[src/rtl/alu_pkg.sv]
// Shared opcode constants, FSM state type and opcode classification
// for the multi-cycle ALU.
package alu_pkg;

    localparam logic [3:0] OP_ADD  = 4'h0;
    localparam logic [3:0] OP_SUB  = 4'h1;
    localparam logic [3:0] OP_AND  = 4'h2;
    localparam logic [3:0] OP_OR   = 4'h3;
    localparam logic [3:0] OP_NAND = 4'h4;
    localparam logic [3:0] OP_NOR  = 4'h5;
    localparam logic [3:0] OP_XOR  = 4'h6;
    localparam logic [3:0] OP_XNOR = 4'h7;
    localparam logic [3:0] OP_ID   = 4'h8;
    localparam logic [3:0] OP_NOT  = 4'h9;
    localparam logic [3:0] OP_LRS  = 4'hA;
    localparam logic [3:0] OP_ARS  = 4'hB;
    localparam logic [3:0] OP_RR   = 4'hC;
    localparam logic [3:0] OP_LLS  = 4'hD;
    localparam logic [3:0] OP_ALS  = 4'hE;
    localparam logic [3:0] OP_RL   = 4'hF;

    typedef enum logic [1:0] {
        IDLE  = 2'd0,
        SHIFT = 2'd1,
        DONE  = 2'd2
    } state_t;

    function automatic logic is_shift(input logic [3:0] op);
        return (op >= OP_LRS);
    endfunction

endpackage

[src/rtl/alu_comb_unit.sv]
// Combinational datapath: single-cycle ops with signed overflow, plus the
// 1-bit step applied to the work register during iterative shifts/rotates.
module alu_comb_unit
    import alu_pkg::*;
#(
    parameter int WIDTH = 16
) (
    input  logic [3:0]       op_i,
    input  logic [WIDTH-1:0] a_i,
    input  logic [WIDTH-1:0] b_i,
    input  logic [3:0]       step_op_i,
    input  logic [WIDTH-1:0] work_i,
    output logic [WIDTH-1:0] res_o,
    output logic             v_o,
    output logic [WIDTH-1:0] step_o
);

    localparam int MSB = WIDTH - 1;

    // Single-cycle result and overflow; shift ops pass A through (amount-0 case)
    always_comb begin
        res_o = '0;
        v_o   = 1'b0;
        case (op_i)
            OP_ADD: begin
                res_o = a_i + b_i;
                v_o   = (a_i[MSB] == b_i[MSB]) && (res_o[MSB] != a_i[MSB]);
            end
            OP_SUB: begin
                res_o = a_i - b_i;
                v_o   = (a_i[MSB] != b_i[MSB]) && (res_o[MSB] != a_i[MSB]);
            end
            OP_AND:  res_o = a_i & b_i;
            OP_OR:   res_o = a_i | b_i;
            OP_NAND: res_o = ~(a_i & b_i);
            OP_NOR:  res_o = ~(a_i | b_i);
            OP_XOR:  res_o = a_i ^ b_i;
            OP_XNOR: res_o = ~(a_i ^ b_i);
            OP_ID:   res_o = a_i;
            OP_NOT:  res_o = ~a_i;
            default: res_o = a_i;
        endcase
    end

    // One-bit shift/rotate step on the work register
    always_comb begin
        step_o = work_i;
        case (step_op_i)
            OP_LRS:          step_o = {1'b0, work_i[MSB:1]};
            OP_ARS:          step_o = {work_i[MSB], work_i[MSB:1]};
            OP_RR:           step_o = {work_i[0], work_i[MSB:1]};
            OP_LLS, OP_ALS:  step_o = {work_i[MSB-1:0], 1'b0};
            OP_RL:           step_o = {work_i[MSB-1:0], work_i[MSB]};
            default:         step_o = work_i;
        endcase
    end

endmodule

[src/rtl/alu_seq.sv]
// Multi-cycle ALU with valid/ready handshakes: single-cycle ops finish in one
// cycle, shifts/rotates iterate one bit per cycle; result and Z/N/V registered.
module alu_seq
    import alu_pkg::*;
#(
    parameter int WIDTH      = 16,
    parameter int SHIFT_BY_B = 1
) (
    input  logic             clk,
    input  logic             reset,
    input  logic             in_valid,
    output logic             in_ready,
    input  logic [3:0]       in_op,
    input  logic [WIDTH-1:0] in_a,
    input  logic [WIDTH-1:0] in_b,
    output logic             out_valid,
    input  logic             out_ready,
    output logic [WIDTH-1:0] out_c,
    output logic             out_v,
    output logic             out_z,
    output logic             out_n
);

    localparam int SHAMT_W = $clog2(WIDTH);

    state_t             state_q, state_d;
    logic [SHAMT_W-1:0] cnt_q, cnt_d;
    logic [WIDTH-1:0]   work_q, work_d;
    logic [3:0]         op_q, op_d;
    logic [WIDTH-1:0]   c_q, c_d;
    logic               v_q, v_d, z_q, z_d, n_q, n_d;

    logic [SHAMT_W-1:0] amt_s;
    logic [WIDTH-1:0]   res_s, step_s;
    logic               ovf_s;

    assign amt_s = (SHIFT_BY_B != 0) ? in_b[SHAMT_W-1:0] : SHAMT_W'(1);

    alu_comb_unit #(.WIDTH(WIDTH)) u_comb (
        .op_i      (in_op),
        .a_i       (in_a),
        .b_i       (in_b),
        .step_op_i (op_q),
        .work_i    (work_q),
        .res_o     (res_s),
        .v_o       (ovf_s),
        .step_o    (step_s)
    );

    // Next-state, iteration and result-capture logic
    always_comb begin
        state_d = state_q;
        cnt_d   = cnt_q;
        work_d  = work_q;
        op_d    = op_q;
        c_d     = c_q;
        v_d     = v_q;
        z_d     = z_q;
        n_d     = n_q;
        case (state_q)
            IDLE: begin
                if (in_valid) begin
                    op_d = in_op;
                    if (is_shift(in_op) && (amt_s != '0)) begin
                        work_d  = in_a;
                        cnt_d   = amt_s;
                        state_d = SHIFT;
                    end else begin
                        c_d     = res_s;
                        v_d     = ovf_s;
                        z_d     = (res_s == '0);
                        n_d     = res_s[WIDTH-1];
                        state_d = DONE;
                    end
                end else begin
                    state_d = IDLE;
                end
            end
            SHIFT: begin
                work_d = step_s;
                cnt_d  = cnt_q - SHAMT_W'(1);
                // Final step lands straight in the output register
                if (cnt_q == SHAMT_W'(1)) begin
                    c_d     = step_s;
                    v_d     = 1'b0;
                    z_d     = (step_s == '0);
                    n_d     = step_s[WIDTH-1];
                    state_d = DONE;
                end else begin
                    state_d = SHIFT;
                end
            end
            DONE: begin
                if (out_ready) begin
                    state_d = IDLE;
                end else begin
                    state_d = DONE;
                end
            end
            default: state_d = IDLE;
        endcase
    end

    // State and datapath registers with synchronous reset
    always_ff @(posedge clk) begin
        if (reset) begin
            state_q <= IDLE;
            cnt_q   <= '0;
            work_q  <= '0;
            op_q    <= OP_ADD;
            c_q     <= '0;
            v_q     <= 1'b0;
            z_q     <= 1'b0;
            n_q     <= 1'b0;
        end else begin
            state_q <= state_d;
            cnt_q   <= cnt_d;
            work_q  <= work_d;
            op_q    <= op_d;
            c_q     <= c_d;
            v_q     <= v_d;
            z_q     <= z_d;
            n_q     <= n_d;
        end
    end

    assign in_ready  = (state_q == IDLE);
    assign out_valid = (state_q == DONE);
    assign out_c     = c_q;
    assign out_v     = v_q;
    assign out_z     = z_q;
    assign out_n     = n_q;

endmodule

[config.mk]
export PLATFORM = asap7
export DESIGN_NAME = alu_seq
export DESIGN_NICKNAME = d
export VERILOG_FILES = /design/src/rtl/alu_pkg.sv /design/src/rtl/alu_comb_unit.sv /design/src/rtl/alu_seq.sv
export SDC_FILE = /design/constraint.sdc
export NUM_CORES = 1
export LEC_CHECK = 0
export BUFFER_PORTS_ARGS = -buffer_cell BUFx4_ASAP7_75t_R
export CORE_ASPECT_RATIO = 0.5
export CORE_UTILIZATION = 59
export CORNER = WC
export CTS_BUF_LIST = BUFx8_ASAP7_75t_R BUFx16f_ASAP7_75t_R
export DETAILED_ROUTE_END_ITERATION = 16
export HOLD_SLACK_MARGIN = 15.0
export PLACE_DENSITY_LB_ADDON = 0.08
export SLEW_MARGIN = 20
export SYNTH_ARGS = -nofsm -noshare
export SYNTH_HDL_FRONTEND = slang
export SYNTH_SLANG_ARGS = --single-unit
[constraint.sdc]
# times in ps, capacitances in fF
create_clock -name clk -period 1140 [get_ports clk]
set_clock_uncertainty 15 [all_clocks]
set_input_delay 228 -clock clk [delete_from_list [all_inputs] [get_ports clk]]
set_output_delay 228 -clock clk [all_outputs]
set_load 1 [all_outputs]
==> results.md, run 1 <==
Clock tree:
- In this run, post-CTS hold repair placed 0 buffers.
- The total clock buffers created by CTS is 5.
- The clock-pin slew on the worst setup and hold paths is 23 ps.
- The number of sinks on the clock net is 44.
- Gates resized during post-CTS repair numbered 0.
- The clock passes through at most 2 buffers.
- The CTS tree is built.
- The post-CTS setup-driven buffer insertion count is 0.
- The source-to-sink clock delay at the later pin of the worst-skew pair is between 60 and 70 ps.
- The H-tree was split into 2 levels.
- The root cell of the clock tree is BUFx8_ASAP7_75t_R.

Floorplanning:
- The initialized floorplan defines 32 standard-cell rows.
- The height of the chip is between 10 and 15 um.
- The initial core utilization is 60.72%.
- 61 I/O pins were placed.
- The placeable core region is 153.0 um2.
- Measured along the x axis, the die boundary spans 19.75 um.
- The die area is 214.7 um2.

Layout:
- The library cells used most frequently in the layout, excluding fill and tap cells, are AO21x1_ASAP7_75t_R, INVx1_ASAP7_75t_R, AND2x2_ASAP7_75t_R.
- The fill cell instance count of the final layout is 855.
- For this run, the post-layout net count is 848.
- The fraction of layout instances using a drive strength above 1 is 40.67%.
- The library cell used most frequently in the layout, excluding fill and tap cells, is AO21x1_ASAP7_75t_R.
- The relative area change from synthesis to final layout is 2.417%.
- The final cell count without fillers is 868.
- The final antenna diode count is 0.
- The area of all placed cells without fillers is 95.16 um2.
- Once layout is complete, the utilization of the core stands at 62.19%.

Timing:
- For the pin with the worst max-slew slack, the measured transition is 214.2 ps.
- The final critical path takes up 79.48% of the cycle.
- The hold violation total from the final report is 0.
- The setup TNS is 0 ps.
- The smallest setup slack after layout is 234.0 ps.
- The worst slew slack as a fraction of its limit is about a third.
- The setup-violating endpoint count in the final report is 0.
- Setup repair after global routing left no endpoint under its margin.
- The worst hold margin is 70.47 ps.
- The worst path needs 906.0 ps of the cycle, external delays included.
- Based on the critical path, the design can be clocked at up to 1104 MHz.
- The max-slew violation total from the final report is 0.

Synth:
- The synthesized netlist net count is 868.
- The synthesized design contains 44 register bits.
- The cell count after synthesis is 826.
- The average cell area after synthesis is 0.1125 um2.
- The share of the Yosys chip area taken by registers is 13.81%.
- For this run, the number of Yosys warnings is 1.
- The async set-or-reset flop fraction in the synthesized netlist is 0%.
- The cell area after synthesis is 92.92 um2.
- The count of cell types in the netlist is 42.
- Among all flip-flop cells after synthesis, the most frequent one is DFFHQNx1_ASAP7_75t_R.

Outcome:
- The run finished with clean final reports.

GRT:
- For this run the aggregate overflow at the end of global routing stands at 0.
- The global routing M3 resource utilization is 24.18%.
- The overall fraction of global-route tracks in use is between 10% and 20%.
- The first global-routing pass estimated 3693 um of wire.
- In this run the most used layer during global routing was M2.
- The number of global-route vias before repair is 7015.
- The global-route track usage on M4 is under 10%.
- The largest net degree at the start of global routing is 34.
- The M2 demand-to-capacity share in global routing is a little over a third.

Setup path:
- The critical path class is input pin to flop.
- The startpoint kind of the worst setup timing path is an input pin.
- For the worst setup path, the data required time is 1172 ps.
- The largest fanout of any net on the critical path is 33.
- The signal on the critical path passes through BUFx4, INVx2, AND2x2, AO221x1, OA33x2, OR3x1, OR4x1, OR5x1, OR5x1, OR5x1, OAI21x1.
- The cell type with the highest occurrence count on the critical path is OR5x1_ASAP7_75t_R.
- The worst stage delay on the critical path is around 100 ps.
- The number of cells on the worst reg-to-reg path is 10.
- The worst setup path is captured at a flop.
- The data arrival time of the critical path is 938 ps.
- The largest individual stage delay along the critical path comes from the cell INVx2_ASAP7_75t_R.

Power:
- The power per unit of standard cell area is 1548 nW/um2.
- VDD sags by at most 0.6004 mV.
- The leakage component of the power is 1131 nW.
- The post-layout total power is between 100 and 150 uW.

Drt:
- The detailed router finished its first iteration with 297 violations.
- For this block, the routed nets add up to 2427 um of wire.
- The count of nets left with antenna violations once routing finished came out at 0.
- The first TritonRoute pass finished after 5 iterations.
- The detailed-route vias per instance is ~9.5.
- The count of vias placed by the detailed router is ~8300.
- The total DRC errors in the routed layout is 0.
- After detailed routing, the average wire length per cell comes to 2.796 um.

Place:
- After detailed placement, the total cell area comes to between 90 and 100 um2.
- The HPWL after detailed placement is ~1800 um.
- The cell count after placement is 863.
- The worst setup timing slack at the placement stage is 163.5 ps.
- The congestion estimate from routability-driven global placement came to roughly 0.62.
- The count of buffers added on input and output ports is 60.

Min path:
- In this run the worst hold path is classified as flop to flop.
- Along the worst hold path, the cell count comes to 1.

Run:
- The total of max-cap violations is 0.
[final cells by class]
| cell class | count | area (um2) | area share (%) |
|---|---|---|---|
| clock buffers | 5 | 0.8748 | 0.9193 |
| inverters | 70 | 3.106 | 3.263 |
| multi-input cells | 617 | 69.62 | 73.16 |
| flip-flops and latches | 44 | 12.83 | 13.48 |
| well taps | 64 | 1.866 | 1.961 |
| repair buffers | 68 | 6.867 | 7.216 |
[where the power goes]
group          leakage, nW  total (mW)  switching (mW)  internal (mW)
Combinational          996      0.0797          0.0398         0.0389
Sequential             118      0.0450         0.00322         0.0416
Clock                 16.5      0.0226          0.0109         0.0117
Total                 1130       0.147          0.0539         0.0923
[state kept, by name (all words and copies together) (netlist names)]
name	cells
work_q	16
op_q	4
state_q	2
out_c	16
out_z	1
cnt_q	4
out_v	1
[cells in the mapped netlist (2+ instances only)]
library cell,count,area [um2]
DFFHQNx1_ASAP7_75t_R,44,12.83
OA22x2_ASAP7_75t_R,13,1.895
INVx1_ASAP7_75t_R,68,2.974
BUFx3_ASAP7_75t_R,5,0.4374
AO22x1_ASAP7_75t_R,4,0.5249
NAND3x1_ASAP7_75t_R,5,0.8019
FAx1_ASAP7_75t_R,2,0.4082
AO31x2_ASAP7_75t_R,3,0.6998
AO222x2_ASAP7_75t_R,2,0.3499
AND2x2_ASAP7_75t_R,68,5.949
AOI221x1_ASAP7_75t_R,4,0.8165
OA222x2_ASAP7_75t_R,16,2.799
BUFx6f_ASAP7_75t_R,5,0.7290
AOI22x1_ASAP7_75t_R,5,0.7290
NOR2x2_ASAP7_75t_R,2,0.2916
OR4x1_ASAP7_75t_R,17,1.735
OR2x2_ASAP7_75t_R,10,0.8748
AO21x1_ASAP7_75t_R,91,7.961
AND5x1_ASAP7_75t_R,4,0.4666
OR5x1_ASAP7_75t_R,5,0.5832
AND3x1_ASAP7_75t_R,30,2.624
OAI22x1_ASAP7_75t_R,10,1.458
XOR2x2_ASAP7_75t_R,14,2.245
NOR2x1_ASAP7_75t_R,31,2.712
OA21x2_ASAP7_75t_R,27,2.756
NAND2x1_ASAP7_75t_R,29,2.537
BUFx2_ASAP7_75t_R,85,6.197
AOI21x1_ASAP7_75t_R,13,1.516
AO221x1_ASAP7_75t_R,35,5.103
AOI211x1_ASAP7_75t_R,7,1.225
AND4x1_ASAP7_75t_R,11,1.123
OAI21x1_ASAP7_75t_R,23,2.683
AO32x1_ASAP7_75t_R,15,1.750
OR3x1_ASAP7_75t_R,23,2.012
XNOR2x2_ASAP7_75t_R,20,3.208
OA211x2_ASAP7_75t_R,41,4.782
MAJx2_ASAP7_75t_R,34,4.461
[worst paths after layout]
kind | endpoint | from | slack [ps]
hold / removal | out_c[1] | out_c[1] | 70
setup reg to reg | out_z | state_q[0] | 414
setup / recovery | out_z | in_op[2] | 234
hold reg to reg | out_c[1] | out_c[1] | 70
[logic make-up after synthesis]
logic type / after synthesis / synth area share, %
AO/OA/AOI/OAI: 311 / 40.28
AND/OR/NAND/NOR: 236 / 23.54
buffers and inverters: 165 / 11.27
flip-flops: 44 / 13.81
adder cells (fa/ha/maj): 36 / 5.241
XOR/XNOR: 34 / 5.869
[per-layer routing]
metal / vias to the layer above / wire length (um)
M7: - / 0
M6: 0 / 0
M5: 0 / 34
M4: 48 / 406
M3: 796 / 1075
M2: 4424 / 910
M1: 3001 / -
[critical path, delay by kind of cell]
family	cells	cell delay [ps]
buffers and inverters	2	168
and+or+nand+nor	6	406
AOI/OAI and AO/OA	3	132
No activity file was read; power rests on OpenSTA's default activity.
==> run 2: changes to the inputs <==
- clock period: 1140 -> 890 ps (I/O delays scaled with it)
==> run 2 against run 1 <==
Flip-flop and latch count stayed put. Setup slack got worse by 140 ps. Hold slack lost 0.38 ps. Sequential power rose by 28%. Count of clock-buffer cells in the layout is 1 higher. Power grew 32%. Via count up 1.0%. Global-route usage increased by 0.29 points. Final cell count rose by 2.2%. Combinational power increased by 29%. Critical endpoint unchanged.
==> results.md, run 2 (synthesized netlist as in run 1, its figures left out) <==
Min path:
- The number of stages on the worst hold path was 1 (unchanged).
- The kind of path behind the tightest hold check is flop to flop.
- The worst hold path begins at out_c[2].

Place:
- The cell count after placement is 879 (+1.9%).
- The count of input and output buffers is 60 (unchanged).
- The final RePlAce weighted congestion is 0.6275 (+0.46%).
- The HPWL after detailed placement is 1888 um (+3.5%).

GRT:
- The total congestion overflow came to 0 (unchanged).
- The number of global-route vias before repair is 7151 (+1.9%).
- The global-route wire length before repair is 3779 um (+2.3%).
- The overall fraction of global-route tracks in use is 13.53% (+0.29 points).
- The largest net degree at the start of global routing is 27 (-21%).

Layout:
- The net total in the final layout is 864 (+1.9%).
- The leading cell type in the layout, fill and taps excluded is AO21x1_ASAP7_75t_R.
- The library cells used most frequently in the layout, excluding fill and tap cells, are AO21x1_ASAP7_75t_R, INVx1_ASAP7_75t_R, AND2x2_ASAP7_75t_R.
- The fill cell instance count of the final layout is 883 (+3.3%).
- The fraction of layout instances using a drive strength above 1 was 42.04% (+1.4 points).
- The relative area change from synthesis to final layout is 4.096%.
- The final antenna diode count is 0 (unchanged).
- The final cell count without fillers is 887 (+2.2%).

Setup path:
- The critical path endpoint category is a flop.
- The number of cells on the worst reg-to-reg path is 10 (unchanged).
- The data required time at the worst endpoint is 922 ps (-250 ps).
- The worst stage delay on the critical path is 87 ps (-13 ps).
- The source of the worst register-to-register timing path is state_q[0].
- STA classifies the critical path startpoint as an input pin.
- The data arrival time of the critical path was 829 ps (-109 ps).
- The signal on the critical path passes through BUFx4, INVx1, AND2x2, FAx1, AO32x1, OA33x2, OR3x1, OR4x1, OR5x1, OR5x1, OR5x1, OAI21x1.
- The critical path is of the input pin to flop type.
- The largest fanout of any net on the critical path is 10 (-70%).
- The library cell contributing the largest single delay on the critical path is FAx1_ASAP7_75t_R.
- The launch point of the critical path is in_a[0].
- The cell that appears most often on the critical path is OR5x1_ASAP7_75t_R.

Clock tree:
- The number of sinks on the clock net was 44 (unchanged).
- TritonCTS built the clock tree.
- The post-cts sizing count came to 0 (unchanged).
- The level count of the clock H-tree is 2 (unchanged).
- The buffer depth of the longest clock path is 2 (unchanged).
- The total clock buffers created by CTS is 5 (unchanged).
- The root buffer cell chosen for the clock tree is BUFx8_ASAP7_75t_R.
- The clock-pin slew on the worst setup and hold paths was 26 ps (+3 ps).
- The source-to-sink clock delay at the later pin of the worst-skew pair came to 69 ps (about the same).
- The post-CTS setup-driven buffer insertion count came to 0 (unchanged).
- The post-cts hold buffer count is 0 (unchanged).

Run:
- The total of max-cap violations came to 0 (unchanged).

Floorplanning:
- The row count is 32 (unchanged).
- The placeable core region is 153.0 um2 (unchanged).
- The height of the chip was 10.87 um (unchanged).
- The horizontal die dimension is 19.75 um (unchanged).
- The initial core utilization is 60.72% (unchanged).
- The die area is 214.7 um2 (unchanged).
- The number of primary I/O pins is 61 (unchanged).

Drt:
- The count of vias placed by the detailed router is 8355 (+1.0%).
- The average routed wire per standard cell is 2.777 um (-0.69%).
- The number of detailed-route iterations in the first pass is 4 (-1).
- The violation count after the first detailed-routing iteration came to 345 (+16%).
- The total DRC errors in the routed layout is 0 (unchanged).
- The residual antenna-violating net count after detailed routing was 0 (unchanged).
- The aggregate routed wire length came to 2463 um (+1.5%).
- The detailed-route vias per instance is 9.419 (-1.1%).

Timing:
- The worst slew slack as a fraction of its limit is 36.19% (+3.1 points).
- The setup-violating endpoint count in the final report was 0 (unchanged).
- Static timing analysis puts the maximum clock frequency at 1255 MHz.
- The post-route clock period utilization is 89.51%.
- Setup repair after global routing left no endpoint under its margin.
- The transition at the pin with the smallest max-transition slack is 204.2 ps (-9.972 ps).
- The hold violation total from the final report was 0 (unchanged).
- The max-slew violation total from the final report is 0 (unchanged).
- The setup TNS was 0 ps (unchanged).
- The final critical delay including setup and external delays is 796.6 ps.

Outcome:
- The flow ran to the end, and the final reports show no timing, DRC or antenna violations.

Power:
- The leakage component of the power is 1156 nW (+2.2%).
- The maximum ir drop on the vdd rail was 0.9845 mV (+64%).
- The power per unit of standard cell area is 2004 nW/um2 (+29%).
-- run 2: cell type report --
| cell class | count | area, um2 | share of cell area, % |
|---|---|---|---|
| Clock inverter | 2 | 0.1166 | 0.1206 |
| Inverter | 70 | 3.106 | 3.211 |
| Sequential cell | 44 | 12.83 | 13.27 |
| Multi-Input combinational cell | 617 | 69.62 | 71.98 |
| Tap cell | 64 | 1.866 | 1.929 |
| Clock buffer | 6 | 1.050 | 1.085 |
| Timing Repair Buffer | 84 | 8.136 | 8.411 |
-- run 2: power by group --
group,switching [mW],leakage [nW],internal [mW]
combinational,0.0511,1020,0.0505
sequential,0.00419,118,0.0533
clock,0.0153,21.2,0.0184
total,0.0706,1160,0.122
-- run 2: final timing paths --
check / end / slack (ps)
worst min-delay path: out_c[2] / 70
worst min register to register: out_c[2] / 70
worst max-delay path: out_z / 93
worst max register to register: out_z / 155
-- run 2: routing by layer --
metal | track usage [%] | vias up | wire, um
M5 | 1.979 | 0 | 43
M3 | 24.22 | 746 | 1067
M1 | - | 3036 | -
M6 | 0 | 0 | 0
M4 | 4.202 | 50 | 455
M7 | 0 | - | 0
M2 | 35.46 | 4523 | 897
-- run 2: per-stage QoR --
step / total power, mW / instance area, um2 / hold slack (ps) / setup slack [ps] / util [%]
2_1_floorplan: 0.1452 / 92.92 / 67.47 / 26.86 / -
3_3_place_gp: 0.1596 / 95.29 / 70.49 / 28.71 / 62.27
3_5_place_dp: 0.1603 / 95.56 / 70.00 / 19.30 / 62.44
4_1_cts: 0.1929 / 96.72 / 71.69 / 96.03 / 63.21
5_1_grt: 0.1994 / 96.72 / 74.32 / 82.55 / 63.21
6_report: 0.1938 / 96.72 / 70.09 / 93.39 / 63.21
-- run 2: worst max-delay path, delay by kind of cell --
family                     cells  cell delay [ps]
AOI/OAI and AO/OA              3              136
adders and majority gates      1               87
buffers and inverters          2               58
and+or+nand+nor                6              368
==> run 3: changes to the inputs <==
- CORE_UTILIZATION: 59 -> 56
- clock period: 890 -> 680 ps (I/O delays scaled with it)
==> run 3 against run 2 <==
The run now ends with negative setup slack unresolved. Count of clock-buffer cells in the layout shrank 1. Sequential power increased by 30%. Power is 40% higher. Utilization is 5.5 points higher. Critical path depth unchanged. Routed wire length grew 8.8%. Final cell count up 20%.
==> results.md, run 3 (synthesized netlist as in run 1, its figures left out) <==
Outcome:
- The flow ran to the end, but the final reports show violations.
- The checks that failed: negative setup slack.

Setup path:
- The largest fanout of any net on the critical path is 4 (-6).
- The cell type with the highest occurrence count on the critical path is OR5x1_ASAP7_75t_R.
- The worst setup path is captured at a flop.
- The startpoint kind of the worst setup timing path is an input pin.
- The worst stage delay on the critical path is 77 ps (-11 ps).
- Walking the worst path, the cells encountered are BUFx12f, INVx5, AND2x4, FAx1, AO32x1, OA33x2, OR3x1, OR4x1, OR5x1, OR5x1, OR5x1, OAI21x1.
- The reg-to-reg endpoint is out_z.
- In this run the critical register-to-register path is launched from state_q[0].
- The data required time at the worst endpoint is 713 ps (-209 ps).
- The number of cells on the worst reg-to-reg path is 10 (unchanged).
- For this design, the slowest cell found on the critical path is OR5x1_ASAP7_75t_R.
- The register-to-register setup slack is 33 ps (-122 ps).
- The data arrival time of the critical path is 713 ps (-116 ps).
- By startpoint and endpoint, the worst setup path is classified as input pin to flop.

Clock tree:
- The post-cts hold buffer count is 0 (unchanged).
- The number of sinks on the clock net is 44 (unchanged).
- The root buffer cell chosen for the clock tree is BUFx8_ASAP7_75t_R.
- The clock-pin slew on the worst setup and hold paths was 25 ps (about the same).
- The total clock buffers created by CTS came to 5 (unchanged).
- The level count of the clock H-tree was 2 (unchanged).
- The buffer depth of the longest clock path is 2 (unchanged).
- TritonCTS built the clock tree.
- The source-to-sink clock delay at the later pin of the worst-skew pair is 69 ps (about the same).

Place:
- The HPWL after detailed placement was 2171 um (+15%).
- The final RePlAce weighted congestion is 0.6300 (+0.40%).
- The cell area reported after detailed placement is 109.5 um2 (+15%).
- The worst setup timing slack at the placement stage was -100.5 ps (-119.8 ps).
- The count of input and output buffers is 60 (unchanged).

Min path:
- The kind of path behind the tightest hold check is flop to flop.
- The number of stages on the worst hold path came to 1 (unchanged).
- The worst hold path begins at out_c[2].
- The path with the worst hold slack has its endpoint at out_c[2].

Layout:
- The utilization after layout is 68.70% (+5.5 points).
- The fill cell instance count of the final layout is 948 (+7.4%).
- The area taken by flip-flops and latches is 12.83 um2 (unchanged).
- The library cell used most frequently in the layout, excluding fill and tap cells, is BUFx2_ASAP7_75t_R.
- The net total in the final layout was 1041 (+20%).
- Leaving out fill and tap cells, the most frequent cells in the layout are BUFx2_ASAP7_75t_R, AO21x1_ASAP7_75t_R, INVx1_ASAP7_75t_R, AND2x2_ASAP7_75t_R, BUFx4_ASAP7_75t_R.
- The fraction of layout instances using a drive strength above 1 is 52.50% (+10 points).
- The final antenna diode count was 0 (unchanged).
- The area of all placed cells without fillers is 111.1 um2 (+15%).
- The area growth from synthesis to layout is 19.54%.
- The area used by multi-input combinational logic is 69.74 um2 (+0.17%).

Power:
- The sequential share of power was 27.6% (-2.1 points).
- The cell internal power dissipation is 172.0 uW (+41%).
- The switching component of the power came to 98.47 uW (+40%).
- The power per unit of standard cell area is 2447 nW/um2 (+22%).
- The maximum ir drop on the vdd rail is 1.205 mV (+22%).
- The leakage component of the power is 1389 nW (+20%).
- The clock network power share is 15.2% (-2.2 points).
- The combinational cell fraction of total power is 57.2% (+4.3 points).
- The switching part of the total power came to 36.23% (-0.18 points).

Drt:
- The total length of routed M4 wires is 457 um (+0.44%).
- The M2 wire length is 994 um (+11%).
- The count of vias placed by the detailed router is 9134 (+9.3%).
- The violation count after the first detailed-routing iteration is 252 (-27%).
- The number of detailed-route iterations in the first pass is 4 (unchanged).
- The residual antenna-violating net count after detailed routing is 0 (unchanged).
- The aggregate routed wire length is 2680 um (+8.8%).
- The total DRC errors in the routed layout is 0 (unchanged).
- The detailed-route vias per instance is 8.568 (-9.0%).
- The average routed wire per standard cell is 2.514 um (-9.5%).
- The M3 wire length is 1187 um (+11%).

Floorplanning:
- The height of the chip is 11.11 um (+2.2%).
- The number of primary I/O pins is 61 (unchanged).
- The horizontal die dimension is 20.22 um (+2.4%).
- The row count was 33 (+3.1%).
- The initial core utilization came to 57.48% (-3.2 points).
- The placeable core region was 161.7 um2 (+5.6%).
- The die area came to 224.6 um2 (+4.6%).

GRT:
- The overall fraction of global-route tracks in use came to 14.19% (+0.66 points).
- The global-route wire length before repair is 4096 um (+8.4%).
- The largest net degree at the start of global routing is 29 (+7.4%).
- The total congestion overflow was 0 (unchanged).
- The number of global-route vias before repair is 7886 (+10%).

Timing:
- The setup-violating endpoint count in the final report is 1 (+1).
- The smallest setup slack after layout came to -0.4776 ps (-93.87 ps).
- The worst slew slack as a fraction of its limit is 30.49% (-5.7 points).
- After layout, the minimum clock period comes to 680.5 ps.
- The maximum achievable frequency is about 1500 MHz.
- The transition at the pin with the smallest max-transition slack came to 222.4 ps (+18.24 ps).
- The final critical path takes up 100.1% of the cycle.
- The hold violation total from the final report is 0 (unchanged).
- Setup repair after global routing could not meet its margin everywhere.
- The max-slew violation total from the final report is 0 (unchanged).

Run:
- The total of max-cap violations is 0 (unchanged).
-- run 3: changes by cell type in the layout (fill, tap and decap cells not counted) --
cell | previous run | this run
BUFx2_ASAP7_75t_R | 18 | 161
BUFx3_ASAP7_75t_R | 2 | 27
BUFx6f_ASAP7_75t_R | 2 | 14
AND2x2_ASAP7_75t_R | 68 | 66
AND2x4_ASAP7_75t_R | 0 | 2
BUFx4_ASAP7_75t_R | 60 | 58
INVx1_ASAP7_75t_R | 68 | 66
INVx3_ASAP7_75t_R | 1 | 3
BUFx12f_ASAP7_75t_R | 0 | 1
BUFx4f_ASAP7_75t_R | 1 | 0
BUFx5_ASAP7_75t_R | 1 | 0
BUFx8_ASAP7_75t_R | 6 | 5
INVx5_ASAP7_75t_R | 0 | 1
-- run 3: critical path, delay by kind of cell --
| kind | cells | cell delay, ps |
|---|---|---|
| adders and majority gates | 1 | 75 |
| AOI/OAI and AO/OA | 3 | 135 |
| buffers and inverters | 2 | 27 |
| and+or+nand+nor | 6 | 337 |
-- run 3: power groups by stage --
stage	combinational (mW)	clock [mW]	sequential, mW
2_1_floorplan	0.114	0	0.0760
3_3_place_gp	0.152	0	0.0769
3_5_place_dp	0.153	0	0.0770
4_1_cts	0.154	0.0410	0.0750
5_1_grt	0.161	0.0429	0.0753
6_report	0.155	0.0414	0.0750
-- run 3: worst max path at each step --
stage            start  endpoint  slack, ps  depth (start not counted)
2_1_floorplan  in_a[0]     out_z        -63                         13
3_3_place_gp   in_a[0]     out_z        -96                         12
3_5_place_dp   in_a[0]     out_z       -100                         12
4_1_cts        in_a[0]     out_z        -20                         12
5_1_grt        in_a[0]     out_z         -6                         12
6_report       in_a[0]     out_z       -0.5                         12
-- run 3: stage by stage --
step | instances | total power [mW] | setup TNS, ps | hold WS, ps
after global routing | 1066 | 0.2793 | -6.312 | 72.96
after floorplan | 826 | 0.1903 | -100.8 | 67.47
after CTS | 1065 | 0.2696 | -19.78 | 71.60
final | 1066 | 0.2718 | -0.4776 | 70.37
after global placement | 1055 | 0.2285 | -363.2 | 70.08
after detailed placement | 1055 | 0.2297 | -380.2 | 70.60
-- run 3: what timing repair did --
action,in CTS,in global routing
setup buffers,2,1
pin swaps,13,8
gates cloned,0,0
gates resized for setup,7,2
endpoints found under the setup margin,1,1
-- run 3: layer usage --
metal	GRT usage (%)	share of wire (%)	vias to the layer above
M7	0	0	-
M6	0	0	0
M5	1.560	1.6	0
M4	3.901	17	64
M3	26.58	44	798
M2	36.46	37	4882
M1	-	-	3390
-- run 3: layout make-up --
class / count / area share (%)
timing repair buffer: 261 / 20.10
sequential: 44 / 11.55
tap: 66 / 1.733
inverter: 70 / 2.888
multi-input combinational: 617 / 62.79
clock buffer: 5 / 0.7876
clock inverter: 3 / 0.1575
